==> config.mk <==
export PLATFORM = asap7
export DESIGN_NAME = fp_normalize_pack
export DESIGN_NICKNAME = d
export VERILOG_FILES = /design/src/rtl/fp_normalize_pack.sv
export SDC_FILE = /design/constraint.sdc
export NUM_CORES = 1
export LEC_CHECK = 0
export ABC_AREA = 1
export BUFFER_PORTS_ARGS = -buffer_cell BUFx2_ASAP7_75t_R
export CELL_PAD_IN_SITES_DETAIL_PLACEMENT = 0
export CELL_PAD_IN_SITES_GLOBAL_PLACEMENT = 1
export CORE_ASPECT_RATIO = 1.75
export CORE_MARGIN = 2.5
export CORE_UTILIZATION = 35
export CORNER = BC
export DETAILED_ROUTE_END_ITERATION = 6
export GPL_TIMING_DRIVEN = 0
export PLACE_DENSITY_LB_ADDON = 0.2
export SLEW_MARGIN = 40
export SYNTH_ARGS = -nofsm -noshare
export SYNTH_HDL_FRONTEND = slang
export SYNTH_SLANG_ARGS = --single-unit
export TNS_END_PERCENT = 1
==> constraint.sdc <==
# times in ps, capacitances in fF
create_clock -name clk -period 303 [get_ports clk]
set_input_delay 30.3 -clock clk [delete_from_list [all_inputs] [get_ports clk]]
set_output_delay 30.3 -clock clk [all_outputs]
set_load 2 [all_outputs]
==> src/rtl/fp_normalize_pack.sv <==
// fp_normalize_pack: multi-cycle normalize, round-to-nearest-even and IEEE-754 pack stage
module fp_normalize_pack #(
  parameter int N_float = 32,
  parameter int N_exp   = 8,
  parameter int N_mant  = 23
) (
  input  logic                clk,
  input  logic                rst,
  input  logic                start,
  input  logic                sign_in,
  input  logic [N_exp-1:0]    exp_in,
  input  logic [N_mant+4:0]   mant_in,
  output logic [N_float-1:0]  float_R,
  output logic                done,
  output logic                busy,
  output logic                overflow,
  output logic                underflow
);
  localparam int MW = N_mant + 5;
  localparam logic [N_exp:0] EMAX = {1'b0, {N_exp{1'b1}}};
  localparam logic [N_exp:0] ONE = (N_exp+1)'(1);
  typedef enum logic [2:0] {IDLE, CHECK, SHIFT_R, SHIFT_L, ROUND, RENORM, DONE} state_t;
  state_t state_q;
  logic sign_q, ov_q, uf_q;
  logic [N_exp:0] exp_q, exp_inc_d;
  logic [MW-1:0] mant_q, shr_d;
  logic inc_d;
  logic [MW-4:0] rnd_d;
  assign exp_inc_d = exp_q + ONE;
  assign shr_d = {1'b0, mant_q[MW-1:2], mant_q[1] | mant_q[0]};
  assign inc_d = mant_q[2] & (mant_q[1] | mant_q[0] | mant_q[3]);
  assign rnd_d = mant_q[MW-1:3] + (MW-3)'(inc_d);
  always_ff @(posedge clk) begin
    if (rst) begin
      state_q   <= IDLE;
      float_R   <= '0;
      done      <= 1'b0;
      busy      <= 1'b0;
      overflow  <= 1'b0;
      underflow <= 1'b0;
      sign_q    <= 1'b0;
      exp_q     <= '0;
      mant_q    <= '0;
      ov_q      <= 1'b0;
      uf_q      <= 1'b0;
    end else begin
      done <= 1'b0;
      busy <= state_q != IDLE;
      case (state_q)
        IDLE: if (start) begin
          sign_q  <= sign_in;
          exp_q   <= {1'b0, exp_in};
          mant_q  <= mant_in;
          ov_q    <= 1'b0;
          uf_q    <= 1'b0;
          state_q <= CHECK;
        end
        CHECK: if (mant_q == '0) begin
          sign_q  <= 1'b0;
          exp_q   <= '0;
          state_q <= DONE;
        end else begin
          state_q <= mant_q[MW-1] ? SHIFT_R : !mant_q[MW-2] ? SHIFT_L : ROUND;
        end
        SHIFT_R: begin
          exp_q   <= exp_inc_d;
          mant_q  <= (exp_inc_d == EMAX) ? '0 : shr_d;
          ov_q    <= exp_inc_d == EMAX;
          state_q <= (exp_inc_d == EMAX) ? DONE : ROUND;
        end
        SHIFT_L: if (exp_q == ONE) begin
          exp_q   <= '0;
          mant_q  <= '0;
          uf_q    <= 1'b1;
          state_q <= DONE;
        end else begin
          mant_q  <= mant_q << 1;
          exp_q   <= exp_q - ONE;
          state_q <= mant_q[MW-3] ? ROUND : SHIFT_L;
        end
        ROUND: begin
          mant_q[MW-1:3] <= rnd_d;
          state_q <= rnd_d[MW-4] ? RENORM : DONE;
        end
        RENORM: begin
          exp_q   <= exp_inc_d;
          mant_q  <= (exp_inc_d == EMAX) ? '0 : mant_q >> 1;
          ov_q    <= exp_inc_d == EMAX;
          state_q <= DONE;
        end
        DONE: begin
          float_R   <= {sign_q, exp_q[N_exp-1:0], mant_q[N_mant+2:3]};
          overflow  <= ov_q;
          underflow <= uf_q;
          done      <= 1'b1;
          state_q   <= IDLE;
        end
        default: state_q <= IDLE;
      endcase
    end
  end
endmodule

==> reports/results.ini, run 1 <==
[status]
status = completed

[worst_hold_path]
hold_end = mant_q[19]$_SDFFE_PP0P_
worstHoldStart = mant_in[19]
holdPathStages = 4
hold_path_class = primary input to flop

[synthesis]
yosys-top-cells-area = DFFHQNx1 (28%), NAND2x1 (11%), AOI21x1 (7.0%)
netlist_instances = 721
synthAdderAreaFrac = 0
yosysWarnings = 1
synth-seq-cells = 79
synth_ff_type = DFFHQNx1
synth_compound_area_frac = 0.310
yosys.area_share.xor_xnor = 0.0213
synth_top_area_frac = 0.276
yosysSeqAreaShare = 0.276
synthArstFlopShare = 0
synth_comb_area_leader = compound AO/OA/AOI/OAI gates
syn_nets = 761
syn_area_um2 = 83.4
avgSynthCellArea_um2 = 0.116
synth-simple-area-share = 0.282
synth_area_leader_cell = DFFHQNx1
synth_cell_type_count = 36

[placement]
place_inst = 943
dp_hpwl_um = 1890
portBuffers = 74
gp_congestion = 0.567

[cts]
postCtsHoldBufs = 3
clock_path_buffers = 2
cts_setup_buffers = 0
numCtsBuffers = 9
cts.sinks = 79
cts_tree = built
htree_levels = 3
cts_root_buffer = BUFx4
clock_latency_ps = 50
clk_pin_slew_ps = 19
post_cts_resized = 0

[setup_path]
worstReg2RegStart = exp_q[6]$_SDFFE_PP0P_
path_max_fanout = 10
r2r-end = mant_q[13]$_SDFFE_PP0P_
critPathLaunchType = flop
endpoint_kind = flop
worst-endpoint-arrival_ps = 300
r2r_cells = 9
cp-startpoint = exp_q[6]$_SDFFE_PP0P_
required_ps = 344
reg2reg_setup_slack_ps = 44
worstSetupPathType = flop to flop

[flow_run]
drv_cap = 0

[sta]
report.final.slew_viol_count = 0
final_hold_viol_count = 0
setup_violations = 0
rsz0062_at_grt = false
clock-skew-final_ps = 3.29
min_period_over_period = 0.855
tns_ps = 0
tightest_slew_ps = 91.2
timing.fmax_mhz = 3860
relSlewSlack = 0.715
layout_min_cycle_time_ps = 259

[cells_and_area]
area_growth_pct = 13.9
drive_above_1_share = 0.310
layout_common_cells = BUFx2 (111), NAND2x1 (101), INVx1 (99)
layout_commonest_cell = BUFx2
nets = 849
fillers = 1253
antennaDiodeCount = 0
final_cells = 962
seqCellArea_um2 = 23.0
final_core_utilization = 0.409
multi_input_area_um2 = 51.2

[grt]
top_usage_layer = M3
grt_use_total = 0.0669
use_m2 = 0.118
grt_use_m4 = 0.0246
grt.overflow.total = 0
grt_pass1_wl_um = 3490
first_global_vias = 6120
gr-usage-m3 = 0.157
grt_start_max_net_pins = 13

[route]
drtAntennaViolNets = 0
dr.first_iter.drc_count = 120
dr_total_vias = 6323
drc = 0
dr.pass1.iters = 4
avgRoutedWirePerCell_um = 2.44
routed_wl_um = 2350
vias_per_cell = 6.57

[power_and_ir_drop]
ir_worst_vdd_mv = 3.57
p_per_area_nw_per_um2 = 18100
power_leakage_nw = 58.8

[die]
io_pins = 76
die_area_um2 = 424
initial_core_util = 0.359
core_um2 = 232
rows = 74
dieWidth_um = 16.7
die_y_um = 25.4

[state kept, by name, summed over array words and instances, names as in the netlist]
| signal | cells |
|---|---|
| mant_q | 28 |
| overflow | 1 |
| ov_q | 1 |
| state_q | 3 |
| done | 1 |
| busy | 1 |
| exp_q | 9 |
| uf_q | 1 |
| underflow | 1 |
| float_R | 32 |
| sign_q | 1 |
[layer usage]
metal,routed length [µm],share of wire
M2,789,0.34
M3,1300,0.55
M4,181,0.077
M5,83,0.035
M6,0,0
M7,0,0
[metrics by stage]
step	power, mW	worst slack [ps]	cell area [µm²]	hold slack (ps)
after global placement	1.47	43.7	93.1	46.2
final	1.72	44.1	95.0	4.55
after global routing	1.78	34.3	95.0	2.41
after CTS	1.73	44.3	95.0	2.20
after floorplan	1.35	79.0	83.4	34.5
after detailed placement	1.47	43.2	93.1	47.2
[report_power, final]
group / switching [mW] / leakage, nW / internal, mW
registers: 0.0630 / 12.9 / 0.499
logic: 0.540 / 44.7 / 0.352
clock network: 0.143 / 1.27 / 0.121
total: 0.746 / 58.8 / 0.971
[Yosys cell counts, types with 2 or more instances]
| cell type | count |
|---|---|
| INVx2 | 5 |
| NAND2x1 | 101 |
| AO22x1 | 4 |
| NOR2x2 | 5 |
| AOI21x1 | 50 |
| AOI211x1 | 4 |
| AND2x2 | 13 |
| BUFx2 | 32 |
| BUFx6f | 6 |
| OAI21x1 | 43 |
| XOR2x2 | 10 |
| AND3x1 | 23 |
| INVx3 | 2 |
| AO32x1 | 6 |
| NOR2x1 | 63 |
| OA21x2 | 24 |
| DFFHQNx1 | 79 |
| AOI22x1 | 7 |
| OR4x1 | 5 |
| INVx1 | 99 |
| NAND2x2 | 13 |
| AO21x1 | 56 |
| OA211x2 | 35 |
| NAND3x1 | 10 |
| AND4x1 | 6 |
| BUFx3 | 9 |
| AO221x1 | 2 |
[how the worst max path moves through the flow]
stage | to | slack [ps] | depth (start not counted)
after floorplan | mant_q[26]$_SDFFE_PP0P_ | 79 | 9
after global placement | mant_q[12]$_SDFFE_PP0P_ | 44 | 9
after detailed placement | mant_q[13]$_SDFFE_PP0P_ | 43 | 9
after CTS | mant_q[13]$_SDFFE_PP0P_ | 44 | 9
after global routing | mant_q[13]$_SDFFE_PP0P_ | 34 | 9
final | mant_q[13]$_SDFFE_PP0P_ | 44 | 9
[worst max-delay path, stage by stage (launching register included)]
cell	delay [ps]
DFFHQNx1	53
INVx1	27
NOR2x1	18
NAND2x1	16
OAI21x1	15
INVx1	38
BUFx3	35
AOI22x1	15
OA21x2	17
AOI21x1	9
[kinds of logic (layout without fill, tap and decap cells)]
kind of cell | Yosys count | in the layout
compound gates | 233 | 233
flops | 79 | 79
buf+inv | 155 | 248
xor+xnor | 11 | 11
simple gates | 243 | 243
[area by class of cell]
type                            instances  share of cell area
Buffer                                 49              0.0461
Clock buffer                           14              0.0161
Clock inverter                          2             0.00154
Inverter                              106              0.0502
Multi-Input combinational cell        487               0.539
Sequential cell                        79               0.243
Tap cell                              148              0.0454
Timing Repair Buffer                   77              0.0591
Power figures use the tool's default switching activity.
==> inputs of run 2 (changes only) <==
- CORE_ASPECT_RATIO: 1.75 -> 0.9
==> run 2 against run 1 <==
Clock power is 33% higher. Non-clock buffer count stayed put. Utilization is 0.20 points lower. Global-route usage is 0.22 points lower. Combinational power hardly changed. Die area is 1.4% lower. Cell count is 4.4% lower. Hold slack worse by 1.1 ps. Register-to-register slack hardly changed. Sequential share of layout area is 0.13 points higher.
==> reports/results.ini, run 2 (synthesis gave the netlist of run 1 again) <==
[power_and_ir_drop]
p_total_mw = 1.81  ; +5.1%
p_per_area_nw_per_um2 = 19100  ; +5.7%
p_comb_frac = 0.494  ; -0.025
ir_worst_vdd_mv = 4.66  ; +31%
internal_power_mw = 1.04  ; +7.0%
clockPowerShare = 0.195  ; +0.041
power_leakage_nw = 59.7  ; +1.4%
pwr-share-seq = 0.311  ; -0.016
p_sw_frac = 0.424  ; -0.0104
p_switching_mw = 0.765  ; +2.6%

[setup_path]
path_cells = NOR2x2 > NAND2x2 > NOR2x2 > NAND3x1 > NAND2x2 > OAI21x1 > INVx3 > BUFx12f > NAND2x1 > AOI21x1
cp.depth = 10  ; +1
required_ps = 351  ; +7 ps
endpoint_kind = flop
worst-endpoint-arrival_ps = 306  ; +6 ps
r2r_cells = 10  ; +1
max_stage_delay_ps = 55  ; +2 ps
critPathLaunchType = flop
crit_family = simple AND/OR/NAND/NOR gates
worstSetupPathType = flop to flop
cp.buffers_inverters = 2  ; -1
cp_slowest_cell = DFFHQNx1
path_max_fanout = 10  ; unchanged
worstReg2RegStart = exp_q[0]$_SDFFE_PP0P_
r2r-end = mant_q[5]$_SDFFE_PP0P_
reg2reg_setup_slack_ps = 45  ; about the same

[cells_and_area]
layout_commonest_cell = BUFx2
area_growth_pct = 13.3
reg_top3 = float_R x32, mant_q x28, exp_q x9
nets = 849  ; unchanged
antennaDiodeCount = 0  ; unchanged
multi_input_area_um2 = 51.2  ; unchanged
fin_area_um2 = 94.4  ; -0.55%
final_cells = 920  ; -4.4%
regMostFlops = float_R
fillers = 1254  ; +0.080%
largest_reg_flops = 32  ; unchanged
layout_common_cells = BUFx2 (109), NAND2x1 (101), INVx1 (99)
drive_above_1_share = 0.310  ; unchanged
seqCellArea_um2 = 23.0  ; unchanged

[route]
dr_wl_m3_um = 981  ; -24%
dr.pass1.iters = 4  ; unchanged
dr_total_vias = 6500  ; +2.8%
m4_length_um = 212  ; +17%
drc = 0  ; unchanged
drtAntennaViolNets = 0  ; unchanged
routedLengthm2_um = 1000  ; +27%
avgRoutedWirePerCell_um = 2.47  ; +1.1%
vias_per_cell = 7.07  ; +7.5%
routed_wl_um = 2270  ; -3.4%
dr.first_iter.drc_count = 122  ; +1.7%

[sta]
setup_slack_ps = 44.6  ; +0.540 ps
min_period_over_period = 0.853  ; -0.00178
rsz0062_at_grt = false
tns_ps = 0  ; unchanged
timing.fmax_mhz = 3870  ; +0.21%
clock-skew-final_ps = 4.34  ; +1.05 ps
relSlewSlack = 0.720  ; +0.00475
layout_min_cycle_time_ps = 258  ; -0.540 ps
tightest_slew_ps = 89.6  ; -1.52 ps
report.final.slew_viol_count = 0  ; unchanged
final_hold_viol_count = 0  ; unchanged
setup_violations = 0  ; unchanged

[die]
die_area_um2 = 418  ; -1.4%
die_y_um = 19.6  ; -23%
dieWidth_um = 21.3  ; +28%
io_pins = 76  ; unchanged
core_um2 = 232  ; about the same
rows = 53  ; -28%
initial_core_util = 0.360  ; about the same

[grt]
first_global_vias = 5861  ; -4.2%
grt_use_total = 0.0647  ; -0.00224
grt_start_max_net_pins = 15  ; +2
grt.overflow.total = 0  ; unchanged
grt_pass1_wl_um = 3400  ; -2.5%

[placement]
gp_congestion = 0.561  ; -1.1%
post-place-ws_ps = 48.1  ; +4.83 ps
dp_hpwl_um = 1790  ; -5.5%
place_inst = 901  ; -4.5%
portBuffers = 74  ; unchanged
placed_area_um2 = 91.8  ; -1.3%

[flow_run]
drv_cap = 0  ; unchanged

[cts]
clock_latency_ps = 50  ; about the same
cts_root_buffer = BUFx4
numCtsBuffers = 9  ; unchanged
clk_pin_slew_ps = 22  ; +3 ps
clock_path_buffers = 2  ; unchanged
cts_tree = built
cts.sinks = 79  ; unchanged
htree_levels = 3  ; unchanged
post_cts_resized = 0  ; unchanged

[worst_hold_path]
hold_end = exp_q[7]$_SDFFE_PP0P_
hold_path_class = primary input to flop
worstHoldStart = exp_in[7]
holdPathStages = 5  ; +1

[status]
status = completed

-- run 2: changes by cell type in the layout (fill, tap and decap cells not counted) --
cell | before | now
INVx3 | 4 | 2
BUFx2 | 111 | 109
BUFx12 | 1 | 3
INVx5 | 0 | 2
BUFx4f | 3 | 1
INVx6 | 0 | 1
BUFx24 | 0 | 1
-- run 2: worst reg2reg max path, stage by stage (launching register included) --
cell and delay, ps:
DFFHQNx1 55, NOR2x2 30, NAND2x2 20, NOR2x2 13, NAND3x1 15, NAND2x2 12, OAI21x1 41, INVx3 17
BUFx12f 19, NAND2x1 25, AOI21x1 9
-- run 2: routing by layer --
| layer | global-route usage | vias to the layer above | part of all wire |
|---|---|---|---|
| M5 | 0.0158 | 0 | 0.033 |
| M6 | 0 | 0 | 0 |
| M4 | 0.0232 | 59 | 0.093 |
| M2 | 0.160 | 3578 | 0.44 |
| M7 | 0 | - | 0 |
| M3 | 0.117 | 320 | 0.43 |
| M1 | - | 2543 | - |
-- run 2: repair_timing --
item | in CTS | in global routing
setup endpoints to repair | 0 | 0
setup buffers | 0 | 0
hold buffers | 3 | 0
hold endpoints to repair | 3 | 0
-- run 2: stage by stage --
| step | hold WS (ps) | utilization |
|---|---|---|
| detailed placement | 48.7 | 0.396 |
| finish | 3.42 | 0.407 |
| global route | 1.27 | 0.407 |
| floorplan | 34.5 | - |
| global placement | 48.6 | 0.396 |
| CTS | 1.41 | 0.407 |
-- run 2: worst max-delay path by stage --
| stage | startpoint | endpoint | slack (ps) |
|---|---|---|---|
| 2_1_floorplan | exp_q[0]$_SDFFE_PP0P_ | mant_q[26]$_SDFFE_PP0P_ | 79 |
| 3_3_place_gp | exp_q[6]$_SDFFE_PP0P_ | mant_q[14]$_SDFFE_PP0P_ | 47 |
| 3_5_place_dp | exp_q[6]$_SDFFE_PP0P_ | mant_q[14]$_SDFFE_PP0P_ | 48 |
| 4_1_cts | exp_q[0]$_SDFFE_PP0P_ | mant_q[22]$_SDFFE_PP0P_ | 49 |
| 5_1_grt | exp_q[6]$_SDFFE_PP0P_ | mant_q[9]$_SDFFE_PP0P_ | 39 |
| 6_report | exp_q[0]$_SDFFE_PP0P_ | mant_q[5]$_SDFFE_PP0P_ | 45 |
-- run 2: layout make-up --
class,instances,share of cell area
Clock buffer,13,0.0218
Tap cell,106,0.0327
Sequential cell,79,0.244
Multi-Input combinational cell,487,0.542
Timing Repair Buffer,77,0.0594
Clock inverter,3,0.00340
Buffer,49,0.0463
Inverter,106,0.0505
-- run 2: power by group through the flow --
stage	Clock (mW)	Sequential (mW)	Combinational (mW)
floorplan	0	0.570	0.780
global placement	0	0.578	0.886
detailed placement	0	0.578	0.891
CTS	0.357	0.562	0.893
global route	0.365	0.566	0.933
finish	0.352	0.562	0.892
==> inputs of run 3 (changes only) <==
==> constraint.sdc (replaced) <==
# times in ps, capacitances in fF
create_clock -name clk -period 227 [get_ports clk]
set_input_delay 0 -clock clk [delete_from_list [all_inputs] [get_ports clk]]
set_output_delay 0 -clock clk [all_outputs]
set_load 2 [all_outputs]
==> run 3 against run 2 <==
Clock power grew 34%. Sequential cell count stayed put. Total power grew 38%. Combinational power up 41%. Hold slack worse by 1.3 ps. Critical path depth unchanged. Sequential power increased by 35%.
==> reports/results.ini, run 3 (synthesis gave the netlist of run 1 again) <==
[status]
status = completed

[placement]
dp_hpwl_um = 1790  ; unchanged
portBuffers = 74  ; unchanged
post-place-ws_ps = -27.9  ; -76.0 ps
placed_area_um2 = 91.8  ; unchanged
place_inst = 901  ; unchanged
gp_congestion = 0.561  ; unchanged

[power_and_ir_drop]
p_switching_mw = 1.05  ; +37%
p_total_mw = 2.49  ; +38%
p_comb_frac = 0.507  ; +0.013
p_per_area_nw_per_um2 = 24100  ; +26%
p_sw_frac = 0.421  ; -0.00261
internal_power_mw = 1.44  ; +38%
power_leakage_nw = 65.9  ; +10%
pwr-share-seq = 0.304  ; -0.007
clockPowerShare = 0.189  ; -0.006
ir_worst_vdd_mv = 6.49  ; +39%

[sta]
tightest_slew_ps = 58.5  ; -31.2 ps
layout_min_cycle_time_ps = 221  ; -37.8 ps
setup_slack_ps = 6.44  ; -38.2 ps
tns_ps = 0  ; unchanged
holdWs_ps = 2.08  ; -1.34 ps
setup_violations = 0  ; unchanged
final_hold_viol_count = 0  ; unchanged
min_period_over_period = 0.972  ; +0.119
timing.fmax_mhz = 4530  ; +17%
clock-skew-final_ps = 4.28  ; -0.0631 ps
relSlewSlack = 0.817  ; +0.0974
rsz0062_at_grt = true
report.final.slew_viol_count = 0  ; unchanged

[grt]
first_global_vias = 6316  ; +7.8%
grt_pass1_wl_um = 3510  ; +3.1%
grt_start_max_net_pins = 15  ; unchanged
grt.overflow.total = 0  ; unchanged
grt_use_total = 0.0658  ; +0.00107

[setup_path]
required_ps = 275  ; -76 ps
max_stage_delay_ps = 58  ; +3 ps
critPathLaunchType = flop
cp.buffers_inverters = 2  ; unchanged
path_max_fanout = 10  ; unchanged
worstSetupPathType = flop to flop
path_cells = NOR2x2 > NAND2x1 > NOR2x2 > NAND3x1 > NAND2x2 > OAI21x1 > INVx3 > BUFx12f > NAND2x1 > AOI21x1
worst-endpoint-arrival_ps = 268  ; -38 ps
crit_family = simple AND/OR/NAND/NOR gates
endpoint_kind = flop
cp_slowest_cell = DFFHQNx1

[cells_and_area]
regMostFlops = float_R
seqCellArea_um2 = 23.1  ; +0.38%
nets = 949  ; +12%
drive_above_1_share = 0.409  ; +0.0996
fillers = 1277  ; +1.8%
largest_reg_flops = 32  ; unchanged
layout_commonest_cell = BUFx2
reg_top3 = float_R x32, mant_q x28, exp_q x9
layout_common_cells = BUFx2 (203), NAND2x1 (97), INVx1 (93)
area_growth_pct = 23.6
final_cells = 1020  ; +11%
final_core_utilization = 0.444  ; +0.0370
fin_area_um2 = 103  ; +9.1%
multi_input_area_um2 = 51.9  ; +1.4%
antennaDiodeCount = 0  ; unchanged

[route]
avgRoutedWirePerCell_um = 2.26  ; -8.3%
drc = 0  ; unchanged
vias_per_cell = 6.78  ; -4.1%
drtAntennaViolNets = 0  ; unchanged
dr.pass1.iters = 4  ; unchanged
routed_wl_um = 2310  ; +1.6%
dr_total_vias = 6914  ; +6.4%
dr.first_iter.drc_count = 122  ; unchanged

[cts]
cts_tree = built
clock_latency_ps = 50  ; about the same
cts_root_buffer = BUFx4
clock_path_buffers = 2  ; unchanged
htree_levels = 3  ; unchanged
cts.sinks = 79  ; unchanged
numCtsBuffers = 9  ; unchanged
clk_pin_slew_ps = 23  ; about the same

[die]
dieWidth_um = 21.3  ; unchanged
die_y_um = 19.6  ; unchanged
rows = 53  ; unchanged
die_area_um2 = 418  ; unchanged
io_pins = 76  ; unchanged
core_um2 = 232  ; unchanged
initial_core_util = 0.360  ; unchanged

[flow_run]
drv_cap = 0  ; unchanged

[worst_hold_path]
hold_path_class = primary input to flop

[run 3: cell types whose count changed in the layout (fill, tap and decap cells not counted), moves of 2 or more]
cell      delta
BUFx2       +94
BUFx4f       +2
BUFx6f       +4
DFFHQNx1     -6
DFFHQNx2     +6
INVx1        -6
INVx2        +5
NAND2x1      -4
NAND2x2      +4
NOR2x1       -4
NOR2x2       +4
[run 3: routing by layer]
metal  up-vias  GRT usage  wire length [µm]
M3         348      0.121              1020
M5           0     0.0136                62
M6           0          0                 0
M7           -          0                 0
M1        2741          -                 -
M4          56     0.0215               195
M2        3769      0.163              1030
[run 3: final timing paths]
path	from	end	slack (ps)	cells after the start
max reg2reg	exp_q[5]$_SDFFE_PP0P_	mant_q[5]$_SDFFE_PP0P_	6	10
min	exp_in[3]	exp_q[3]$_SDFFE_PP0P_	2	6
max	exp_q[5]$_SDFFE_PP0P_	mant_q[5]$_SDFFE_PP0P_	6	10
min reg2reg	mant_q[1]$_SDFFE_PP0P_	mant_q[2]$_SDFFE_PP0P_	52	2
[run 3: worst reg2reg max path: cells and delay by family (launching register included)]
kind | cells | stage delay [ps]
AOI/OAI and AO/OA | 2 | 32
buffers and inverters | 2 | 29
DFF | 1 | 58
and+or+nand+nor | 6 | 98
[run 3: final cells by class]
cell class	count	share of cell area
Clock inverter	3	0.00311
Buffer	48	0.0440
Clock buffer	13	0.0200
Sequential cell	79	0.224
Multi-Input combinational cell	487	0.504
Tap cell	106	0.0300
Inverter	106	0.0473
Timing Repair Buffer	178	0.127
[run 3: power groups by stage]
stage	clock network, mW	logic, mW	registers (mW)
5_1_grt	0.488	1.32	0.762
6_report	0.470	1.26	0.757
4_1_cts	0.477	1.23	0.753
3_3_place_gp	0	1.18	0.771
3_5_place_dp	0	1.19	0.771
2_1_floorplan	0	1.04	0.761
[run 3: what timing repair did]
item	CTS	global route
resized for setup	12	19
setup endpoints to repair	29	35
setup buffers	2	4
hold endpoints to repair	40	1
hold buffers	97	1
pin swaps	3	5
